File: src/rtl/core_pkg.sv
// Shared definitions for the memory/write-back stage: control-word layout,
// access sizes and the store lane-steering helper.
package core_pkg;

    localparam int CONTROL_BIT = 7;
    localparam int MEM_READ    = 0;
    localparam int MEM_WRITE   = 1;
    localparam int REG_WRITE   = 2;
    localparam int WB_SEL      = 3;   // 1 selects PC+4 (JAL/JALR)
    localparam int FUNCT3_LSB  = 4;
    localparam int FUNCT3_MSB  = 6;

    localparam logic [2:0] F3_LB  = 3'b000;
    localparam logic [2:0] F3_LH  = 3'b001;
    localparam logic [2:0] F3_LW  = 3'b010;
    localparam logic [2:0] F3_LBU = 3'b100;
    localparam logic [2:0] F3_LHU = 3'b101;
    localparam logic [2:0] F3_SB  = 3'b000;
    localparam logic [2:0] F3_SH  = 3'b001;
    localparam logic [2:0] F3_SW  = 3'b010;

    typedef enum logic [1:0] {IDLE, REQ, RESP} mem_state_e;
    typedef enum logic [1:0] {BYTE, HALF, WORD} mem_size_e;

    typedef struct packed {
        logic [3:0]  be;
        logic [31:0] wdata;
    } store_lane_t;

    function automatic mem_size_e f3_size(input logic [2:0] f3);
        case (f3)
            F3_LB, F3_LBU: return BYTE;
            F3_LH, F3_LHU: return HALF;
            default:       return WORD;
        endcase
    endfunction

    function automatic logic misaligned(input logic [1:0] addr, input mem_size_e size);
        case (size)
            BYTE:    return 1'b0;
            HALF:    return addr[0];
            default: return addr != 2'b00;
        endcase
    endfunction

    // Mirror of load_align: steer store data into its byte lanes.
    function automatic store_lane_t store_align(input logic [31:0] data, input logic [1:0] addr,
                                                input mem_size_e size);
        store_lane_t s;
        case (size)
            BYTE: begin
                s.be    = 4'b0001 << addr;
                s.wdata = {4{data[7:0]}};
            end
            HALF: begin
                s.be    = 4'b0011 << addr;
                s.wdata = {2{data[15:0]}};
            end
            default: begin
                s.be    = 4'hF;
                s.wdata = data;
            end
        endcase
        return s;
    endfunction

endpackage

File: src/rtl/load_align.sv
// Extracts the addressed byte/half/word from a bus read word and
// sign- or zero-extends it to 32 bits.
module load_align
    import core_pkg::*;
(
    input  logic [31:0] rdata_i,
    input  logic [1:0]  addr_i,
    input  mem_size_e   size_i,
    input  logic        unsigned_i,
    output logic [31:0] data_o
);

    logic [31:0] sh;
    assign sh = rdata_i >> {addr_i, 3'b000};

    always_comb begin
        data_o = rdata_i;
        case (size_i)
            BYTE:    data_o = {{24{~unsigned_i & sh[7]}}, sh[7:0]};
            HALF:    data_o = {{16{~unsigned_i & sh[15]}}, sh[15:0]};
            default: data_o = rdata_i;
        endcase
    end

endmodule

File: src/rtl/mem_wb_stage.sv
// Memory/write-back stage: executes loads/stores over a req/gnt/rvalid bus
// and drives the register-file write-back port.
module mem_wb_stage
    import core_pkg::*;
#(
    parameter int BUS_TIMEOUT = 255,
    parameter int XLEN        = 32
) (
    input  logic                   clk_i,
    input  logic                   rst_i,
    input  logic [CONTROL_BIT-1:0] mem_control_i,
    input  logic [XLEN-1:0]        mem_aluResult_i,
    input  logic [XLEN-1:0]        mem_data_i,
    input  logic [XLEN-1:0]        mem_rd_addr_i,
    input  logic [XLEN-1:0]        mem_pcplus_i,
    output logic                   mem_ready_o,
    output logic                   dmem_req_o,
    output logic                   dmem_we_o,
    output logic [XLEN-1:0]        dmem_addr_o,
    output logic [3:0]             dmem_be_o,
    output logic [XLEN-1:0]        dmem_wdata_o,
    input  logic                   dmem_gnt_i,
    input  logic                   dmem_rvalid_i,
    input  logic [XLEN-1:0]        dmem_rdata_i,
    output logic [4:0]             wb_rd_addr_o,
    output logic [XLEN-1:0]        wb_rd_o,
    output logic                   wb_rd_en_o,
    output logic                   misalign_o,
    output logic                   bus_err_o
);

    mem_state_e  state_q;
    logic [31:0] cnt_q;
    logic [31:0] addr_q, wdata_q, wb_rd_q;
    logic [3:0]  be_q;
    logic [4:0]  rd_q, wb_rd_addr_q;
    mem_size_e   size_q;
    logic        uns_q, we_q, regwr_q;
    logic        wb_rd_en_q, misalign_q, bus_err_q;

    logic [2:0]  f3;
    mem_size_e   in_size;
    logic        is_mem, timeout;
    store_lane_t st;
    logic [31:0] ld_data;
    logic        unused_hi;

    assign f3        = mem_control_i[FUNCT3_MSB:FUNCT3_LSB];
    assign in_size   = f3_size(f3);
    assign is_mem    = mem_control_i[MEM_READ] | mem_control_i[MEM_WRITE];
    assign st        = store_align(mem_data_i, mem_aluResult_i[1:0], in_size);
    assign timeout   = (BUS_TIMEOUT != 0) && (cnt_q == 32'(BUS_TIMEOUT - 1));
    assign unused_hi = ^mem_rd_addr_i[XLEN-1:5];

    load_align u_load_align (
        .rdata_i    (dmem_rdata_i),
        .addr_i     (addr_q[1:0]),
        .size_i     (size_q),
        .unsigned_i (uns_q),
        .data_o     (ld_data)
    );

    always_ff @(posedge clk_i or negedge rst_i) begin
        if (!rst_i) begin
            state_q      <= IDLE;
            cnt_q        <= '0;
            addr_q       <= '0;
            wdata_q      <= '0;
            be_q         <= '0;
            rd_q         <= '0;
            size_q       <= BYTE;
            uns_q        <= 1'b0;
            we_q         <= 1'b0;
            regwr_q      <= 1'b0;
            wb_rd_addr_q <= '0;
            wb_rd_q      <= '0;
            wb_rd_en_q   <= 1'b0;
            misalign_q   <= 1'b0;
            bus_err_q    <= 1'b0;
        end else begin
            wb_rd_en_q <= 1'b0;
            misalign_q <= 1'b0;
            bus_err_q  <= 1'b0;
            case (state_q)
                IDLE: begin
                    cnt_q <= '0;
                    if (is_mem) begin
                        if (misaligned(mem_aluResult_i[1:0], in_size)) begin
                            misalign_q <= 1'b1;
                        end else begin
                            addr_q  <= mem_aluResult_i;
                            wdata_q <= st.wdata;
                            be_q    <= mem_control_i[MEM_WRITE] ? st.be : 4'hF;
                            rd_q    <= mem_rd_addr_i[4:0];
                            size_q  <= in_size;
                            uns_q   <= f3[2];
                            we_q    <= mem_control_i[MEM_WRITE];
                            regwr_q <= mem_control_i[REG_WRITE];
                            state_q <= REQ;
                        end
                    end else if (mem_control_i[REG_WRITE]) begin
                        wb_rd_addr_q <= mem_rd_addr_i[4:0];
                        wb_rd_q      <= mem_control_i[WB_SEL] ? mem_pcplus_i : mem_aluResult_i;
                        wb_rd_en_q   <= mem_rd_addr_i[4:0] != 5'd0;
                    end
                end
                REQ: begin
                    if (dmem_gnt_i) begin
                        cnt_q   <= '0;
                        state_q <= we_q ? IDLE : RESP;
                    end else if (timeout) begin
                        cnt_q     <= '0;
                        bus_err_q <= 1'b1;
                        state_q   <= IDLE;
                    end else begin
                        cnt_q <= cnt_q + 32'd1;
                    end
                end
                RESP: begin
                    if (dmem_rvalid_i) begin
                        cnt_q        <= '0;
                        wb_rd_addr_q <= rd_q;
                        wb_rd_q      <= ld_data;
                        wb_rd_en_q   <= regwr_q && (rd_q != 5'd0);
                        state_q      <= IDLE;
                    end else if (timeout) begin
                        cnt_q     <= '0;
                        bus_err_q <= 1'b1;
                        state_q   <= IDLE;
                    end else begin
                        cnt_q <= cnt_q + 32'd1;
                    end
                end
                default: state_q <= IDLE;
            endcase
        end
    end

    assign mem_ready_o  = (state_q == IDLE);
    assign dmem_req_o   = (state_q == REQ);
    assign dmem_we_o    = we_q;
    assign dmem_addr_o  = {addr_q[31:2], 2'b00};
    assign dmem_be_o    = be_q;
    assign dmem_wdata_o = wdata_q;
    assign wb_rd_addr_o = wb_rd_addr_q;
    assign wb_rd_o      = wb_rd_q;
    assign wb_rd_en_o   = wb_rd_en_q;
    assign misalign_o   = misalign_q;
    assign bus_err_o    = bus_err_q;

endmodule
File: config.mk
export PLATFORM = asap7
export DESIGN_NAME = mem_wb_stage
export DESIGN_NICKNAME = d
export VERILOG_FILES = /design/src/rtl/core_pkg.sv /design/src/rtl/load_align.sv /design/src/rtl/mem_wb_stage.sv
export SDC_FILE = /design/constraint.sdc
export NUM_CORES = 1
export LEC_CHECK = 0
export ABC_AREA = 1
export BUFFER_PORTS_ARGS = -buffer_cell BUFx2_ASAP7_75t_R
export CAP_MARGIN = 40
export CORE_UTILIZATION = 35
export CORNER = WC
export CTS_BUF_LIST = BUFx8_ASAP7_75t_R
export CTS_CLUSTER_SIZE = 30
export DETAILED_ROUTE_END_ITERATION = 10
export GPL_ROUTABILITY_DRIVEN = 0
export GPL_TIMING_DRIVEN = 1
export PLACE_DENSITY = 0.66
export SLEW_MARGIN = 25
export SYNTH_ARGS = -nofsm -noshare
export SYNTH_HDL_FRONTEND = slang
export SYNTH_HIERARCHICAL = 1
export SYNTH_MINIMUM_KEEP_SIZE = 0
export SYNTH_SLANG_ARGS = --single-unit
File: constraint.sdc
# times in ps, capacitances in fF
create_clock -name clk_i -period 590 [get_ports clk_i]
set_input_delay 118 -clock clk_i [delete_from_list [all_inputs] [get_ports clk_i]]
set_output_delay 118 -clock clk_i [all_outputs]
set_load 1 [all_outputs]
==> summary.md, run 1 <==
| Metric | Value |
|---|---|
| CTS buffer count | `17` |
| Net count, final | `1833` |
| CTS Buffer Depth | `2` |
| Final Instance Area | `188.2 sq um` |
| Worst-path maximum fanout | `11` |
| CP required | `680 ps` |
| Post-Syn Instances | `1301` |
| Crit path arrival time | `626 ps` |
| H-tree Lvls | `4` |
| Hold buffer count at cts | `0` |
| Syn Area/Cell | `0.1230 sq um` |
| Post-Syn Area | `160.0 sq um` |
| Setup TNS | `0 ps` |
| Routed via count | `11830` |
| TritonCTS clock tree | `done` |
| Crit share post-route | `0.9079` |
| GRT Residual Overflow | `0` |
| # diodes | `0` |
| Slew @ Worst Pin | `210.3 ps` |
| GRT Resource Usage Total | `0.08638` |
| Worst-Skew Late Latency | `99 ps` |
| Final hold vios | `0` |
| Worst relative slew slack | `0.3429` |
| Setup violations, final | `0` |
| Pwr/cell area | `7107 nW/um^2` |
| Starting Density | `0.3563` |
| M4 wire length | `399 um` |
| Hold Path Class | `in -> async` |
| Register-to-Register Path Depth | `10` |
| # clock sinks | `152` |
| Boundary pin count | `282` |
| Post-DP HPWL | `2978 um` |
| Port Buf Inserts | `252` |
| Die Area | `546.8 sq um` |
| Tmin final | `535.7 ps` |
| WL M2 | `1510 um` |
| Number of DRC markers in iteration 0 | `326` |
| Largest net degree at the start of global routing | `71` |
| Reg2Reg Setup Slack | `54 ps` |
| Routed wire length per instance | `2.090 um` |
| Drt drc | `0` |
| Clock transition at the registers of the reported paths | `26 ps` |
| Synth Warn # | `33` |
| PostCTS Resize Cnt | `0` |
| Commonest non-fill, non-tap cell in the layout | `BUFx2` |
| WL final | `3827 um` |
| Yosys reg bits | `152` |
| Synth area leader | `DFFASRHQNx1` |
| Reg-to-reg startpoint | `addr_q[1]` |
| ANT nets after route | `0` |
| Top post-synthesis cells by area | `DFFASRHQNx1 36%, NOR2x1 8.7%, OA21x2 8.0%` |
| Slew Viols, Final | `0` |
| Post-synthesis cell type count | `40` |
| Outcome | `finished clean` |
| Rows | `78` |
| Min Hold Slack | `31.72 ps` |
| Leak | `1848 nW` |
| Clk_skew | `7.506 ps` |
| CORE AREA | `449.2 sq um` |
| Critical Path Source Type | `register` |
| CP endpoint kind | `register` |
| Max-cap violation count | `0` |
| R2r endpoint | `wb_rd_o[30]` |
| Fmax | `1867 MHz` |
| First-pass GRT wire length | `6016 um` |
| M3 wire len | `1788 um` |
| Post-CTS setup buffer count | `0` |
| Drt via density | `6.463` |
| Peak supply drop | `0.003406 V` |
| Die width | `23.38 um` |
| Fraction of layout cells with a size suffix above 1 | `0.3439` |
| Crit Path Class | `reg -> reg` |
| Area delta synth->final | `17.57%` |
| Worst Setup SP | `addr_q[1]` |
| Register area share after synthesis | `0.3600` |
| Most frequent cells in the layout | `271 x BUFx2, 225 x INVx1, 160 x NOR2x1, 152 x DFFASRHQNx1, 152 x TIEHIx1` |
| Placed cell areas | `183.5 sq um` |
| Post-synth top area share | `0.3600` |
| Layout fillers | `2361` |
| TritonRoute pass-1 iters | `3` |
| RSZ-0062 raised after global routing | `no` |
| Vias in the first global route | `11220` |
| Overall die height | `23.38 um` |
| Clock tree root buffer cell | `BUFx8` |
[state kept, by name, indices dropped and copies added (netlist names)]
| name | count |
|---|---|
| dmem_be_o | 4 |
| size_q | 2 |
| rd_q | 5 |
| state_q | 2 |
| misalign_o | 1 |
| cnt_q | 32 |
| bus_err_o | 1 |
| addr_q | 32 |
| wb_rd_addr_o | 5 |
| uns_q | 1 |
| regwr_q | 1 |
| wb_rd_en_o | 1 |
| dmem_wdata_o | 32 |
| wb_rd_o | 32 |
| dmem_we_o | 1 |
[final cells by class]
type / instances / area (sq um) / share of cell area
inverters: 232 / 10.40 / 0.05525
well taps: 156 / 4.549 / 0.02417
clock inverters: 13 / 1.385 / 0.007361
multi-input cells: 810 / 81.55 / 0.4334
tie cells: 154 / 6.736 / 0.03580
clock buffers: 19 / 3.324 / 0.01767
flip-flops and latches: 152 / 57.62 / 0.3062
repair buffers: 295 / 22.61 / 0.1202
[power breakdown]
part           switching, mW  internal (mW)
sequential            0.0453          0.355
clock                 0.0974         0.0944
combinational          0.393          0.350
[critical path: stages (launching register included)]
cell and delay [ps]:
DFFASRHQNx1 88, INVx1 69, NOR2x1 44, OAI21x1 27, AOI21x1 29, NAND2x2 63
BUFx6f 65, NAND3x2 17, OR3x1 53, OA21x2 32, OA21x2 37
[layer usage]
metal,up-vias,GRT usage,part of all wire
M2,6481,0.1975,0.39
M1,4592,-,-
M5,4,0.02339,0.033
M4,121,0.03990,0.10
M7,-,0,0
M6,0,0,0
M3,635,0.1640,0.47
[logic make-up after synthesis]
group,share of synthesized area
XOR/XNOR,0.01002
flip-flops,0.3600
buffers and inverters,0.1299
other,0.0005466
AND/OR/NAND/NOR,0.3013
AO/OA/AOI/OAI,0.1982
[stage by stage]
stage / total power [mW] / worst slack, ps / utilization / std cells
final: 1.337 / 54.33 / 0.4189 / 1831
after global routing: 1.402 / 28.50 / 0.4189 / 1831
after CTS: 1.350 / 57.63 / 0.4189 / 1831
after detailed placement: 1.154 / 60.91 / 0.4084 / 1799
after global placement: 1.148 / 64.88 / 0.4084 / 1799
after floorplan: 1.028 / 122.7 / - / 1453
[cell usage after synthesis]
| library cell | number |
|---|---|
| AND2x2 | 40 |
| AND2x4 | 3 |
| AND3x1 | 32 |
| AND3x4 | 1 |
| AND4x1 | 7 |
| AND5x1 | 2 |
| AO21x1 | 66 |
| AO21x2 | 38 |
| AOI211x1 | 1 |
| AOI21x1 | 20 |
| AOI22x1 | 1 |
| BUFx12f | 10 |
| BUFx2 | 73 |
| BUFx3 | 12 |
| BUFx4f | 1 |
| BUFx6f | 9 |
| DFFASRHQNx1 | 152 |
| INVx1 | 227 |
| INVx2 | 1 |
| INVx3 | 2 |
| INVx4 | 1 |
| INVx8 | 1 |
| NAND2x1 | 143 |
| NAND2x2 | 3 |
| NAND3x1 | 16 |
| NAND3x2 | 11 |
| NOR2x1 | 160 |
| NOR2x2 | 5 |
| NOR3x1 | 10 |
| OA211x2 | 1 |
| OA21x2 | 126 |
| OAI21x1 | 54 |
| OAI22x1 | 1 |
| OR2x2 | 3 |
| OR2x6 | 1 |
| OR3x1 | 53 |
| OR4x1 | 2 |
| TIEHIx1 | 1 |
| TIELOx1 | 1 |
| XOR2x2 | 10 |
[how the worst max path moves through the flow]
stage	to	slack (ps)
after floorplan	wb_rd_o[16]	123
after global placement	wb_rd_o[30]	65
after detailed placement	wb_rd_o[30]	61
after CTS	wb_rd_o[29]	58
after global routing	wb_rd_o[30]	28
final	wb_rd_o[30]	54
(Power assumes the default switching activity.)
==> run 2, diff against run 1 <==
- MAX_ROUTING_LAYER: unset -> M5
- SYNTH_HIERARCHICAL: 1 -> unset
- SYNTH_MINIMUM_KEEP_SIZE: 0 -> unset
==> summary.md, run 2 <==
| Metric | Value |
|---|---|
| Post-synth top cells | `191 x INVx1, 166 x NAND2x1, 152 x DFFASRHQNx1, 130 x OA21x2, 104 x OAI21x1` |
| Hold Path Class | `in -> async` |
| M3 wire len | `1753 um` |
| Die Area | `516.8 sq um` |
| Synth area leader | `DFFASRHQNx1` |
| CP endpoint kind | `register` |
| Layout fillers | `2266` |
| PostCTS Resize Cnt | `0` |
| Die width | `22.73 um` |
| Register-to-Register Path Depth | `8` |
| Syn Area/Cell | `0.1255 sq um` |
| Slew @ Worst Pin | `218.7 ps` |
| Peak supply drop | `0.003402 V` |
| Post-DP HPWL | `2893 um` |
| Post-Syn Instances | `1199` |
| Routed via count | `11130` |
| Reg-to-reg startpoint | `addr_q[1]` |
| GRT Residual Overflow | `0` |
| Clock tree root buffer cell | `BUFx8` |
| R2r endpoint | `wb_rd_o[12]` |
| Routed wire length per instance | `2.155 um` |
| Starting Density | `0.3545` |
| CP required | `648 ps` |
| Crit Path Class | `reg -> reg` |
| Net count, final | `1726` |
| M4 wire length | `381 um` |
| Async SR Flop Fraction | `1.000` |
| CORE AREA | `424.4 sq um` |
| TritonRoute pass-1 iters | `4` |
| Setup TNS | `0 ps` |
| Post-CTS setup buffer count | `0` |
| GRT Resource Usage Total | `0.1144` |
| Pwr/cell area | `7088 nW/um^2` |
| Total Power | `1.263 mW` |
| Post-synth top flop | `DFFASRHQNx1` |
| Most numerous cell in the Yosys netlist | `INVx1` |
| WL M2 | `1387 um` |
| Number of DRC markers in iteration 0 | `250` |
| Clock transition at the registers of the reported paths | `27 ps` |
| Worst-path maximum fanout | `18` |
| Outcome | `finished clean` |
| Vias in the first global route | `10590` |
| Most frequent cells in the layout | `266 x BUFx2, 191 x INVx1, 166 x NAND2x1, 152 x DFFASRHQNx1, 152 x TIEHIx1` |
| Worst relative slew slack | `0.3167` |
| Overall die height | `22.73 um` |
| # clock sinks | `152` |
| ANT nets after route | `0` |
| Clk_skew | `7.114 ps` |
| TritonCTS clock tree | `done` |
| Worst-Skew Late Latency | `94 ps` |
| CTS buffer count | `17` |
| # diodes | `0` |
| Area of the multi-input gates | `75.28 sq um` |
| Reg area | `57.62 sq um` |
| Setup violations, final | `0` |
| Crit path arrival time | `544 ps` |
| Largest net degree at the start of global routing | `63` |
| Drt via density | `6.481` |
| Final hold vios | `0` |
| Leak | `1686 nW` |
| Drt drc | `0` |
| Port Buf Inserts | `252` |
| Fraction of layout cells with a size suffix above 1 | `0.3295` |
| Commonest non-fill, non-tap cell in the layout | `BUFx2` |
| Hold buffer count at cts | `0` |
| Post-Syn Area | `150.5 sq um` |
| Critical Path Source Type | `register` |
| Yosys reg bits | `152` |
| Reg2Reg Setup Slack | `104 ps` |
| WL final | `3703 um` |
| Post-synth top area share | `0.3829` |
| Rows | `76` |
| RSZ-0062 raised after global routing | `no` |
| Slew Viols, Final | `0` |
| Tmin final | `486.0 ps` |
| Fmax | `2058 MHz` |
| Crit share post-route | `0.8237` |
| Area delta synth->final | `18.41%` |
| Max-cap violation count | `0` |
| Post-synthesis cell type count | `38` |
| Register area share after synthesis | `0.3829` |
| Synth Warn # | `1` |
| CTS Buffer Depth | `2` |
| First-pass GRT wire length | `5629 um` |
| Boundary pin count | `282` |
| Top post-synthesis cells by area | `DFFASRHQNx1 38%, NAND2x1 9.7%, OA21x2 8.8%` |
| H-tree Lvls | `4` |
-- run 2: cell count changes in the layout (fill, tap and decap cells not counted), moves of 9 or more --
cell     delta
AOI21x1    -11
AND2x2      +9
NAND2x1    +23
NOR2x1     -61
OR3x1      -45
INVx1      -34
AO21x2     -34
AO21x1     +18
NAND3x2    -10
OAI21x1    +50
-- run 2: critical path, cell delays in order, from the launching register on --
cell	delay (ps)
DFFASRHQNx1	128
BUFx2	76
INVx1	45
BUFx3	62
AND3x1	52
OAI21x1	18
NAND2x1	30
OAI21x1	20
OAI21x1	16
-- run 2: cell families (layout without fill, tap and decap cells) --
logic type                Yosys count  count (layout)  synth area share
AOI/OAI and AO/OA                 355             355            0.2517
buffers and inverters             292             507            0.1162
DFF                               152             152            0.3829
xor gates and xnor gates            7               7          0.007461
other                               2             154         0.0005814
and+or+nand+nor                   391             391            0.2411
-- run 2: metal layers --
metal / global-route usage / up-vias / part of all wire
M7: - / - / 0
M6: - / 0 / 0
M5: 0.03420 / 0 / 0.049
M4: 0.03339 / 141 / 0.10
M3: 0.1708 / 559 / 0.47
M2: 0.1939 / 6109 / 0.37
M1: - / 4325 / -
-- run 2: where the power goes --
group	switching (mW)	total, mW	leakage (nW)	internal, mW
Combinational	0.374	0.677	1260	0.302
Sequential	0.0526	0.407	351	0.354
Clock	0.0945	0.178	72.0	0.0839
Total	0.522	1.26	1690	0.740
-- run 2: how the worst max path moves through the flow --
stage	start	endpoint	slack [ps]	cells past startpoint
global route	state_q[0]	wb_rd_o[15]	84	7
detailed placement	mem_control_i[5]	dmem_wdata_o[2]	55	9
finish	addr_q[1]	wb_rd_o[12]	104	8
floorplan	state_q[0]	cnt_q[31]	139	9
CTS	addr_q[1]	wb_rd_o[12]	104	8
global placement	mem_control_i[5]	dmem_wdata_o[5]	60	9
-- run 2: through the flow --
step | hold WS [ps] | utilization | setup WS (ps) | area, sq um | cells
final | 29.73 | 0.4198 | 104.0 | 178.2 | 1718
after global routing | 20.38 | 0.4198 | 83.82 | 178.2 | 1718
after CTS | 23.53 | 0.4198 | 103.7 | 178.2 | 1718
after detailed placement | 82.91 | 0.4104 | 55.09 | 174.2 | 1688
after global placement | 81.65 | 0.4094 | 59.56 | 173.8 | 1686
after floorplan | 78.67 | - | 139.2 | 157.1 | 1351
-- run 2: final cells by class --
class / instances / area share
multi-input cells: 753 / 0.4225
flip-flops and latches: 152 / 0.3234
repair buffers: 279 / 0.1191
inverters: 198 / 0.04975
tie cells: 154 / 0.03781
well taps: 152 / 0.02488
clock buffers: 17 / 0.01669
clock inverters: 13 / 0.005810
==> run 3, diff against run 2 <==
- clock period: 590 -> 460 ps (I/O delays scaled with it)
==> summary.md, run 3 (synthesis gave the netlist of run 2 again) <==
| Metric | Value |
|---|---|
| Crit share post-route | `0.9745` |
| TritonCTS clock tree | `done` |
| # clock sinks | `152` |
| Drt via density | `6.441` |
| Overall die height | `22.73 um` |
| Routed wire length per instance | `2.122 um` |
| Net count, final | `1791` |
| Boundary pin count | `282` |
| # diodes | `0` |
| Fraction of layout cells with a size suffix above 1 | `0.3570` |
| Reg2Reg Setup Slack | `12 ps` |
| Crit path arrival time | `509 ps` |
| Worst-Skew Late Latency | `93 ps` |
| Hold Path Class | `in -> async` |
| CP required | `521 ps` |
| Crit Path Class | `reg -> reg` |
| Dpl cells | `1745` |
| Most frequent cells in the layout | `315 x BUFx2, 191 x INVx1, 166 x NAND2x1, 152 x DFFASRHQNx1, 152 x TIEHIx1` |
| Setup violations, final | `0` |
| Leak | `1808 nW` |
| CORE AREA | `424.4 sq um` |
| Worst relative slew slack | `0.3175` |
| Outcome | `finished clean` |
| ANT nets after route | `0` |
| Worst-path maximum fanout | `7` |
| Commonest non-fill, non-tap cell in the layout | `BUFx2` |
| Largest net degree at the start of global routing | `48` |
| Min Hold Slack | `26.71 ps` |
| CTS buffer count | `17` |
| Layout fillers | `2237` |
| Starting Density | `0.3545` |
| Peak supply drop | `0.003970 V` |
| Die Area | `516.8 sq um` |
| Area delta synth->final | `22.31%` |
| Clk_skew | `6.270 ps` |
| Final hold vios | `0` |
| Critical Path Source Type | `register` |
| Final Instance Area | `184.0 sq um` |
| First-pass GRT wire length | `5840 um` |
| GRT Resource Usage Total | `0.1180` |
| Slew @ Worst Pin | `218.4 ps` |
| Max-cap violation count | `0` |
| Routed via count | `11500` |
| CP endpoint kind | `register` |
| Vias in the first global route | `11040` |
| Non-filler cells, final | `1785` |
| Area of the multi-input gates | `75.28 sq um` |
| Pwr/cell area | `9105 nW/um^2` |
| Drt drc | `0` |
| Port Buf Inserts | `252` |
| RSZ-0062 raised after global routing | `no` |
| GRT Residual Overflow | `0` |
| Tmin final | `448.3 ps` |
| Fmax | `2231 MHz` |
| Rows | `76` |
| Slew Viols, Final | `0` |
| Reg area | `57.62 sq um` |
| Post-DP HPWL | `3019 um` |
| WL final | `3787 um` |
| TritonRoute pass-1 iters | `4` |
| Clock transition at the registers of the reported paths | `27 ps` |
| Number of DRC markers in iteration 0 | `239` |
| CTS Buffer Depth | `2` |
| Placed cell areas | `178.9 sq um` |
| H-tree Lvls | `4` |
| Clock tree root buffer cell | `BUFx8` |
| Die width | `22.73 um` |
run 3: per-stage QoR:
stage	setup slack [ps]	TNS, ps	total power, mW	util
2_1_floorplan	9.190	0	1.238	-
3_3_place_gp	-12.93	-178.9	1.423	0.4208
3_5_place_dp	-5.131	-16.38	1.437	0.4216
4_1_cts	5.534	0	1.687	0.4327
5_1_grt	1.045	0	1.755	0.4336
6_report	11.73	0	1.676	0.4336
run 3: final cells by class:
cell class / instances / area share
Tie cell: 154 / 0.03660
Sequential cell: 152 / 0.3131
Multi-Input combinational cell: 753 / 0.4090
Inverter: 198 / 0.04817
Tap cell: 152 / 0.02408
Clock buffer: 20 / 0.01901
Timing Repair Buffer: 344 / 0.1449
Clock inverter: 12 / 0.005071
run 3: final timing paths:
| path | start | endpoint | cells after the start |
|---|---|---|---|
| max | addr_q[1] | wb_rd_o[26] | 10 |
| min | rst_i | cnt_q[5] | 2 |
| max reg2reg | addr_q[1] | wb_rd_o[26] | 10 |
| min reg2reg | wb_rd_o[11] | wb_rd_o[11] | 1 |
| max in group asynchronous | rst_i | dmem_wdata_o[2] | 3 |
| min in group clk_i | mem_control_i[6] | uns_q | 2 |
run 3: critical path, cell delays in order, from the launching register on:
cell and delay [ps]:
DFFASRHQNx1 122, NOR2x1 29, INVx1 22, AND3x1 41
OAI21x1 25, OAI21x1 33, BUFx6f 34, BUFx4f 33
BUFx3 38, OAI21x1 17, NAND2x1 18
run 3: timing repair:
| action | in CTS | in global routing |
|---|---|---|
| hold buffers | 1 | 0 |
| gates resized for setup | 2 | 2 |
| setup buffers | 2 | 5 |
| endpoints found under the hold margin | 7 | 0 |
| endpoints found under the setup margin | 10 | 21 |
| pin swaps | 1 | 4 |
run 3: metal layers:
metal  wire (um)  vias to the layer above  track usage
M4           384                      139      0.03036
M6             0                        0            -
M1             -                     4457            -
M2          1413                     6286       0.2032
M5           182                        0      0.03341
M7             0                        -            -
M3          1806                      615       0.1780
run 3: report_power, final:
part	leakage (nW)	internal (mW)	switching, mW	total [mW]
clock network	80.2	0.123	0.120	0.243
registers	351	0.454	0.0666	0.521
logic	1380	0.415	0.495	0.911
